`src/rtl/store_buffer_if.sv`:
```
// Store buffer bus bundle: MEM-stage store port, load-forwarding port and the
// data RAM write port.
//   master : the pipeline / RAM side (drives st_*, ld_req, ld_addr, mem_busy)
//   slave  : the store buffer (drives st_ready, ld_*, MemWrite, mem_*, full, empty)
interface store_buffer_if;
  logic        st_valid;
  logic [31:0] st_addr;
  logic [31:0] st_data;
  logic        st_ready;
  logic        ld_req;
  logic [31:0] ld_addr;
  logic        ld_hit;
  logic [31:0] ld_data;
  logic        ld_stall;
  logic        mem_busy;
  logic        MemWrite;
  logic [31:0] mem_addr;
  logic [31:0] mem_wdata;
  logic        full;
  logic        empty;

  modport master (
    output st_valid, st_addr, st_data, ld_req, ld_addr, mem_busy,
    input  st_ready, ld_hit, ld_data, ld_stall, MemWrite, mem_addr, mem_wdata, full, empty
  );

  modport slave (
    input  st_valid, st_addr, st_data, ld_req, ld_addr, mem_busy,
    output st_ready, ld_hit, ld_data, ld_stall, MemWrite, mem_addr, mem_wdata, full, empty
  );
endinterface

```
`src/rtl/store_buffer.sv`:
```
// Store buffer: circular FIFO of pending {addr, data} stores drained to the
// data RAM whenever its port is free, in strict program order.
// Ports:
//   clk   - system clock, rising-edge state updates
//   rst_n - asynchronous active-low reset, discards all pending stores
//   bus   - store_buffer_if.slave: store input (st_valid/st_addr/st_data/st_ready),
//           load lookup (ld_req/ld_addr/ld_hit/ld_data/ld_stall),
//           RAM write port (mem_busy/MemWrite/mem_addr/mem_wdata), status (full/empty)
// Configuration:
//   STORE_FWD_EN defined   - word-address forwarding from the youngest matching
//                            entry, ld_stall tied to 0
//   STORE_FWD_EN undefined - no comparators, ld_hit/ld_data tied to 0,
//                            ld_stall = ld_req && !empty
module store_buffer #(
  parameter int unsigned DEPTH = 4
) (
  input logic           clk,
  input logic           rst_n,
  store_buffer_if.slave bus
);

  localparam int unsigned PtrW = $clog2(DEPTH);
  localparam int unsigned CntW = PtrW + 1;

  logic [PtrW-1:0] head_q, head_d;
  logic [PtrW-1:0] tail_q, tail_d;
  logic [CntW-1:0] count_q, count_d;

  // Entry storage is deliberately not reset; count_q alone defines validity.
  logic [31:0] addr_q [DEPTH];
  logic [31:0] data_q [DEPTH];

  logic full, empty, enq, deq;

  assign full  = (count_q == CntW'(DEPTH));
  assign empty = (count_q == '0);
  // A full buffer never takes a store, even if it drains in the same cycle.
  assign enq   = bus.st_valid && !full;
  assign deq   = !empty && !bus.mem_busy;

  assign bus.full      = full;
  assign bus.empty     = empty;
  assign bus.st_ready  = !full;
  assign bus.MemWrite  = deq;
  assign bus.mem_addr  = empty ? 32'h0 : addr_q[head_q];
  assign bus.mem_wdata = empty ? 32'h0 : data_q[head_q];

  always_comb begin
    head_d  = head_q;
    tail_d  = tail_q;
    count_d = count_q;
    if (enq) tail_d = tail_q + PtrW'(1);
    if (deq) head_d = head_q + PtrW'(1);
    case ({enq, deq})
      2'b10:   count_d = count_q + CntW'(1);
      2'b01:   count_d = count_q - CntW'(1);
      default: count_d = count_q;
    endcase
  end

  always_ff @(posedge clk or negedge rst_n) begin
    if (!rst_n) begin
      head_q  <= '0;
      tail_q  <= '0;
      count_q <= '0;
    end else begin
      head_q  <= head_d;
      tail_q  <= tail_d;
      count_q <= count_d;
    end
  end

  always_ff @(posedge clk) begin
    if (enq) begin
      addr_q[tail_q] <= bus.st_addr;
      data_q[tail_q] <= bus.st_data;
    end
  end

`ifdef STORE_FWD_EN
  logic            fwd_hit;
  logic [31:0]     fwd_data;
  logic [PtrW-1:0] idx;
  logic            unused_ld_addr;

  assign unused_ld_addr = ^bus.ld_addr[1:0];

  // Walk oldest to youngest so the last match (closest to tail) wins. The head
  // entry stays valid here even while it is being written to RAM.
  always_comb begin
    fwd_hit  = 1'b0;
    fwd_data = 32'h0;
    idx      = head_q;
    if (bus.ld_req) begin
      for (int k = 0; k < DEPTH; k++) begin
        idx = head_q + PtrW'(k);
        if ((CntW'(k) < count_q) && (addr_q[idx][31:2] == bus.ld_addr[31:2])) begin
          fwd_hit  = 1'b1;
          fwd_data = data_q[idx];
        end
      end
    end
  end

  assign bus.ld_hit   = fwd_hit;
  assign bus.ld_data  = fwd_data;
  assign bus.ld_stall = 1'b0;
`else
  logic unused_ld_addr;

  assign unused_ld_addr = ^bus.ld_addr;
  assign bus.ld_hit     = 1'b0;
  assign bus.ld_data    = 32'h0;
  // Without forwarding any load must wait until every older store is in RAM.
  assign bus.ld_stall   = bus.ld_req && !empty;
`endif

endmodule
```
`src/flat_wrapper.sv`:
```
// flat-port wrapper written by rule: the top's interface ports become plain ports
module store_buffer_flat 
#(
  parameter int unsigned DEPTH = 4
)
  (clk, rst_n, bus_st_valid, bus_st_addr, bus_st_data, bus_ld_req, bus_ld_addr, bus_mem_busy, bus_st_ready, bus_ld_hit, bus_ld_data, bus_ld_stall, bus_MemWrite, bus_mem_addr, bus_mem_wdata, bus_full, bus_empty);
  store_buffer_if bus_i ();
  input logic clk;
  input logic rst_n;
  input wire logic [$bits(bus_i.st_valid)-1:0] bus_st_valid;
  input wire logic [$bits(bus_i.st_addr)-1:0] bus_st_addr;
  input wire logic [$bits(bus_i.st_data)-1:0] bus_st_data;
  input wire logic [$bits(bus_i.ld_req)-1:0] bus_ld_req;
  input wire logic [$bits(bus_i.ld_addr)-1:0] bus_ld_addr;
  input wire logic [$bits(bus_i.mem_busy)-1:0] bus_mem_busy;
  output wire logic [$bits(bus_i.st_ready)-1:0] bus_st_ready;
  output wire logic [$bits(bus_i.ld_hit)-1:0] bus_ld_hit;
  output wire logic [$bits(bus_i.ld_data)-1:0] bus_ld_data;
  output wire logic [$bits(bus_i.ld_stall)-1:0] bus_ld_stall;
  output wire logic [$bits(bus_i.MemWrite)-1:0] bus_MemWrite;
  output wire logic [$bits(bus_i.mem_addr)-1:0] bus_mem_addr;
  output wire logic [$bits(bus_i.mem_wdata)-1:0] bus_mem_wdata;
  output wire logic [$bits(bus_i.full)-1:0] bus_full;
  output wire logic [$bits(bus_i.empty)-1:0] bus_empty;
  assign bus_i.st_valid = bus_st_valid;
  assign bus_i.st_addr = bus_st_addr;
  assign bus_i.st_data = bus_st_data;
  assign bus_i.ld_req = bus_ld_req;
  assign bus_i.ld_addr = bus_ld_addr;
  assign bus_i.mem_busy = bus_mem_busy;
  assign bus_st_ready = bus_i.st_ready;
  assign bus_ld_hit = bus_i.ld_hit;
  assign bus_ld_data = bus_i.ld_data;
  assign bus_ld_stall = bus_i.ld_stall;
  assign bus_MemWrite = bus_i.MemWrite;
  assign bus_mem_addr = bus_i.mem_addr;
  assign bus_mem_wdata = bus_i.mem_wdata;
  assign bus_full = bus_i.full;
  assign bus_empty = bus_i.empty;
  store_buffer #(.DEPTH(DEPTH)) u_core (.clk(clk), .rst_n(rst_n), .bus(bus_i));
endmodule
```
`config.mk`:
```
export PLATFORM = ihp-sg13g2
export DESIGN_NAME = store_buffer_flat
export DESIGN_NICKNAME = d
export VERILOG_FILES = /design/src/rtl/store_buffer_if.sv /design/src/rtl/store_buffer.sv /design/src/flat_wrapper.sv
export SDC_FILE = /design/constraint.sdc
export NUM_CORES = 1
export LEC_CHECK = 0
export BUFFER_PORTS_ARGS = -buffer_cell sg13g2_buf_2
export CORE_UTILIZATION = 35
export CTS_BUF_LIST = sg13g2_buf_16
export DETAILED_ROUTE_END_ITERATION = 8
export GPL_TIMING_DRIVEN = 0
export SYNTH_ARGS = -nofsm -noshare
export SYNTH_HDL_FRONTEND = slang
export SYNTH_SLANG_ARGS = --single-unit
```
`constraint.sdc`:
```
create_clock -name clk -period 1.1 [get_ports clk]
set_input_delay 0.055 -clock clk [delete_from_list [all_inputs] [get_ports clk]]
set_output_delay 0.055 -clock clk [all_outputs]
set_load 0.1 [all_outputs]
```
==> qor.yml, run 1 <==
status: "finished, violations left"
violations: "setup timing"
start_kind: "register"
crit_type: "register to primary output"
antenna_found_initial: 0
cp.arrival_ns: 1.27
clk_pin_slew_ns: 0.02
clock-sinks: 263
cts_buffers: 42
cts_tree: "done"
setup_viol: 247
final_common_cell: "dfrbpq_1"
ant_nets: 0
hold_ws_ns: 0.03912
synth_area_um2: 22460
finalCritPeriodShare_pct: 120.1
drt-initial-drc-count: 311
placed_cells: 1249
die_width_um: 288.3
synthToLayoutAreaGrowth_pct: 54.13
die_h_um: 288.3
relSlewSlack_pct: 92.77
io-pin-count: 203
diodes: 0
die_area_um2: 83140
first_global_vias: 8663
nNetsFinal: 1534
root_buffer: "buf_16"
clockBufferDepth: 3
grt_pass1_wl_mm: 67.59
mostFrequentLayoutCells: "dfrbpq_1 (257), tiehi (256), mux2_1 (253)"
switchingPower_w: 0.01874
power.internal_w: 0.04348
hold_viol: 0
layout_setup_ws_ns: -0.2211
pre_cts_ws_ns: -1.147
gp_congestion: 0.4951
clkPwrFrac_pct: 15.4
syn_inst: 777
yosysSeqAreaShare_pct: 57.35
drv_slew: 0
syn_avg_cell_area_um2: 28.91
tns_ns: -19.86
worst_slew_pin_slew_ns: 0.1812
clock_latency_ns: 0.26
cp_top_family: "buffers and inverters"
cp_max_fo: 8
seqPwrFrac_pct: 34.1
ys_warn_count: 1
core-area_um2: 63110
max_cap_viol_count: 0
cts-htree-levels: 3
place_hpwl_mm: 32.18
critPathCaptureType: "primary output"
p_per_area_nw_per_um2: 1797
critical_path.max_stage_delay_ns: 0.20
ff2ff_setup_slack_ns: -0.11
seqCellArea_um2: 12890
grt_max_degree: 9
peakVddDrop_mv: 17.98
wire_per_inst_um: 31.27
vias: 7469
wl_mm: 45.00
nWellTaps: 0
layout_min_cycle_time_ns: 1.321
leakage_nw: 2194
drv_fanout: 0
ys_types: 33
grt_usage_pct: 7.075
via_per_inst: 5.190
hold_class: "primary input to async pin"
clock_skew_ns: 0.005647
fmax_ghz: 0.7570
pwr-share-comb_pct: 50.5
port_buffers: 135
rsz0062_at_grt: "true"
multi_input_area_um2: 8326
crit_chain: "buf_2 > buf_2 > buf_8 > buf_16 > mux4_1 > nor2b_2 > buf_8"
stdcell_count: 1439
slowest_stage: "dfrbpq_2"
cp.required_ns: 1.04
crit_buf_inv: 5
layout-drive-gt1-share_pct: 29.12
dr.pass1.iters: 4
rows: 66
drc: 0
fill_cells: 3093
grt_overflow: 0
synth-seq-cells: 263
start_util_pct: 35.60
switching_share_pct: 30.11
## layout make-up
class	instances	share of cell area (%)
Sequential cell	263	37.24
Multi-Input combinational cell	421	24.05
Timing Repair Buffer	333	20.62
Clock buffer	49	6.419
Tie cell	289	6.058
Buffer	81	5.528
Inverter	2	0.06812
Clock inverter	1	0.01572
## cells in the mapped netlist
cell type / instances / share of area [%]
dfrbpq_1: 263 / 57
mux2_1: 253 / 20
nor2b_1: 67 / 2.7
mux4_1: 64 / 11
buf_1: 41 / 1.3
buf_8: 27 / 2.8
buf_16: 9 / 1.8
buf_2: 9 / 0.36
mux2_2: 5 / 0.44
nand2_1: 4 / 0.13
buf_4: 3 / 0.19
a21oi_1: 2 / 0.081
and2_1: 2 / 0.081
nand2b_1: 2 / 0.081
nand3_1: 2 / 0.081
nor2_1: 2 / 0.065
nor3_1: 2 / 0.081
nor3_2: 2 / 0.15
o21ai_1: 2 / 0.081
xnor2_1: 2 / 0.13
xor2_1: 2 / 0.13
a21o_1: 1 / 0.057
a21oi_2: 1 / 0.065
a221oi_1: 1 / 0.065
and2_2: 1 / 0.048
and3_1: 1 / 0.057
inv_1: 1 / 0.024
inv_4: 1 / 0.048
nand3b_1: 1 / 0.057
nor2_2: 1 / 0.048
nor2b_2: 1 / 0.057
tiehi: 1 / 0.032
tielo: 1 / 0.032
## state kept, by name, indices dropped and copies added (netlist names)
name            count
u_core.addr_q     128
u_core.count_q      3
u_core.data_q     128
u_core.head_q       2
u_core.tail_q       2
## timing repair
action                     4_1_cts  5_1_grt
setup endpoints to repair      317      306
gates resized for setup        396       67
pin swaps                        3        3
setup buffers                   50       40
hold buffers                    64        0
hold endpoints to repair       251        0
## power by group through the flow
stage / Sequential (W) / Combinational [W] / Clock [W]
floorplan: 0.0207 / 0.0189 / 0
global placement: 0.0212 / 0.0226 / 0
detailed placement: 0.0213 / 0.0233 / 0
CTS: 0.0212 / 0.0307 / 0.00965
global route: 0.0216 / 0.0328 / 0.0100
finish: 0.0212 / 0.0315 / 0.00956
## stage by stage
step	utilization, %	total power, W	area (um^2)
floorplan	-	0.03964	24930
global placement	41.44	0.04376	26150
detailed placement	42.02	0.04461	26520
CTS	53.20	0.06157	33580
global route	54.86	0.06450	34620
finish	54.86	0.06222	34620
## final timing paths
path	start	cells past startpoint	endpoint
setup reg to reg	u_core.count_q[2]$_DFFE_PN0P_	10	u_core.addr_q[2][6]$_DFFE_PP_
setup / recovery	u_core.head_q[0]$_DFFE_PN0P_	7	bus_mem_wdata[3]
hold / removal	rst_n	1	u_core.tail_q[0]$_DFFE_PN0P_
max in group asynchronous	rst_n	1	u_core.tail_q[1]$_DFFE_PN0P_
min in group clk	bus_st_valid	4	u_core.count_q[0]$_DFFE_PN0P_
hold reg to reg	u_core.data_q[0][2]$_DFFE_PP_	1	u_core.data_q[0][2]$_DFFE_PP_
## per-layer routing
metal	share of wire (%)	wire [um]	up-vias	track usage, %
Metal4	0.35	157	0	0
Metal2	57	25770	3328	17.77
Metal3	42	19070	29	11.19
Metal1	-	-	4112	-
Metal5	0	0	-	0
## logic make-up (layout without fill, tap and decap cells)
family                 Yosys count  in the layout  synth area share, %
flip-flops                     263            263                57.35
AND/OR/NAND/NOR                 88             88                3.635
other                            2            289              0.06462
XOR/XNOR                         4              4               0.2585
buffers and inverters           91            466                6.607
AO/OA/AOI/OAI                    7              7               0.3473
multiplexers                   322            322                31.73
(Power assumes the default switching activity.)
==> run 2: changes to the inputs <==
PLACE_DENSITY_LB_ADDON = 0.12   (was not set)
clock period = 1.3 ns   (was 1.1 ns; I/O delays follow)
==> run 2 against run 1 <==
Effect of this change:
- the flow still finishes with violations (setup timing)
- routed wire length decreased by 3.5%
- non-clock buffer count decreased by 57
- hold slack got worse by 0.0052 ns
- critical endpoint is now bus_mem_wdata[1]
- critical path depth unchanged
- global-route usage shrank 0.25 points
- largest power group unchanged
- design area shrank 7.2%
- die area unchanged
==> qor.yml, run 2 (synthesis results as in run 1) <==
grt_pass1_wl_mm: 64.89  # -4.0%
die_width_um: 288.3  # unchanged
cts_buffers: 42  # unchanged
gp_congestion: 0.4946  # -0.10%
stdcell_count: 1382  # -4.0%
start_util_pct: 35.60  # unchanged
final_common_cell: "dfrbpq_1"
clkPwrFrac_pct: 16.0  # +0.6 points
reg_top3: "u_core.addr_q: 128 flops, u_core.data_q: 128 flops, u_core.count_q: 3 flops"
hold_viol: 0  # unchanged
max_cap_viol_count: 0  # unchanged
cp.arrival_ns: 1.27  # about the same
die_h_um: 288.3  # unchanged
switching_share_pct: 30.59  # +0.47 points
drv_slew: 0  # unchanged
tns_ns: -0.2819  # +19.58 ns
seqPwrFrac_pct: 35.5  # +1.4 points
diodes: 0  # unchanged
crit_type: "register to primary output"
layout-drive-gt1-share_pct: 27.35  # -1.8 points
ff2ff_setup_slack_ns: 0.08  # +0.19 ns
io-pin-count: 203  # unchanged
hold_class: "primary input to register"
vias: 7207  # -3.5%
grtUsagemetal3_pct: 11.72  # +0.53 points
use_metal4_pct: 0  # unchanged
cp.required_ns: 1.24  # +0.20 ns
r2r_start: "u_core.tail_q[0]$_DFFE_PN0P_"
top_usage_layer: "Metal2"
critPathCaptureType: "primary output"
synthToLayoutAreaGrowth_pct: 43.05
rows: 66  # unchanged
clock-sinks: 263  # unchanged
layout_min_cycle_time_ns: 1.331
clock_skew_ns: 0.005116  # -0.0005306 ns
port_buffers: 135  # unchanged
wire_per_inst_um: 31.43  # +0.50%
rsz0062_at_grt: "true"
cts_tree: "done"
startpoint: "u_core.head_q[0]$_DFFE_PN0P_"
core-area_um2: 63110  # unchanged
violations: "setup timing"
nWellTaps: 0  # unchanged
ant_nets: 0  # unchanged
root_buffer: "buf_16"
finalCritPeriodShare_pct: 102.4
placed_cells: 1249  # unchanged
drc: 0  # unchanged
die_area_um2: 83140  # unchanged
fmax_ghz: 0.7514
drv_fanout: 0  # unchanged
layout_setup_ws_ns: -0.03077  # +0.1903 ns
drt-initial-drc-count: 171  # -45%
status: "finished, violations left"
pwr-share-comb_pct: 48.4  # -2.1 points
setup_viol: 21  # -91%
place_hpwl_mm: 31.35  # -2.6%
use_metal2_pct: 15.97  # -1.8 points
antenna_found_initial: 0  # unchanged
worst_slew_pin_slew_ns: 0.2151  # +0.03396 ns
clock_latency_ns: 0.26  # about the same
grt_usage_pct: 6.825  # -0.25 points
nNetsFinal: 1477  # -3.7%
power.internal_w: 0.03501  # -19%
hold_start: "bus_st_data[9]"
cp_max_fo: 8  # unchanged
first_global_vias: 8265  # -4.6%
clk_pin_slew_ns: 0.02  # about the same
leakage_nw: 2271  # +3.5%
dr.pass1.iters: 4  # unchanged
mostFrequentLayoutCells: "dfrbpq_1 (258), tiehi (256), mux2_1 (253)"
relSlewSlack_pct: 91.42  # -1.4 points
switchingPower_w: 0.01543  # -18%
clockBufferDepth: 3  # unchanged
grt_overflow: 0  # unchanged
via_per_inst: 5.215  # +0.47%
p_per_area_nw_per_um2: 1569  # -13%
wl_mm: 43.43  # -3.5%
start_kind: "register"
cts-htree-levels: 3  # unchanged
peakVddDrop_mv: 20.29  # +13%
grt_max_degree: 9  # unchanged
[run 2: cell count changes in the layout (fill, tap and decap cells not counted), moves of 2 or more]
| cell | change |
|---|---|
| buf_16 | -62 |
| nor2b_2 | -2 |
| dlygate4sd3_1 | -2 |
| buf_1 | -20 |
| nor2b_1 | +2 |
| buf_4 | +13 |
| buf_8 | +14 |
[run 2: layout make-up]
type | instances | area (um^2)
clock inverter | 1 | 5.443
sequential | 263 | 12890
clock buffer | 49 | 2223
timing repair buffer | 272 | 4910
fill | 3302 | 30970
multi-input combinational | 421 | 8310
inverter | 2 | 23.59
buffer | 85 | 1673
tie | 289 | 2097
[run 2: worst max-delay path, cell delays in order (launching register included)]
cell      delay, ns
dfrbpq_2       0.20
buf_1          0.08
buf_2          0.08
buf_8          0.08
buf_16         0.08
mux4_1         0.20
nor2b_2        0.14
buf_8          0.13
[run 2: worst paths after layout]
| kind | endpoint | cells after the start |
|---|---|---|
| max reg2reg | u_core.addr_q[1][27]$_DFFE_PP_ | 8 |
| min | u_core.data_q[0][9]$_DFFE_PP_ | 2 |
| min reg2reg | u_core.tail_q[0]$_DFFE_PN0P_ | 1 |
| max in group asynchronous | u_core.tail_q[1]$_DFFE_PN0P_ | 1 |
| max | bus_mem_wdata[1] | 7 |
| min in group asynchronous | u_core.count_q[1]$_DFFE_PN0P_ | 1 |
[run 2: power by group through the flow]
stage | Combinational, W | Sequential [W] | Clock (W)
global placement | 0.0188 | 0.0180 | 0
finish | 0.0244 | 0.0179 | 0.00808
global route | 0.0256 | 0.0183 | 0.00849
floorplan | 0.0157 | 0.0175 | 0
CTS | 0.0243 | 0.0180 | 0.00818
detailed placement | 0.0194 | 0.0180 | 0
[run 2: layer usage]
layer | part of all wire [%] | routed length, um
Metal2 | 53 | 22950
Metal3 | 47 | 20440
Metal4 | 0.090 | 39
Metal5 | 0 | 0
[run 2: stage by stage]
stage | hold WS, ns | setup WS, ns | total power (W) | util, % | instance area [um^2]
global route | 0.01079 | -0.1426 | 0.05235 | 50.92 | 32130
global placement | 0.2542 | -0.06664 | 0.03682 | 41.14 | 25960
floorplan | 0.1620 | -0.1846 | 0.03324 | - | 24740
CTS | 0.002844 | -0.1061 | 0.05039 | 50.41 | 31810
detailed placement | 0.2862 | -0.8457 | 0.03742 | 41.71 | 26320
finish | 0.03389 | -0.03077 | 0.05044 | 50.92 | 32130
[run 2: timing repair]
action,in CTS,in global routing
endpoints found under the setup margin,313,228
gates resized for setup,317,31
setup buffers,19,6
gates cloned,0,0
hold buffers,62,0
hold endpoints to repair,210,0
pin swaps,2,1
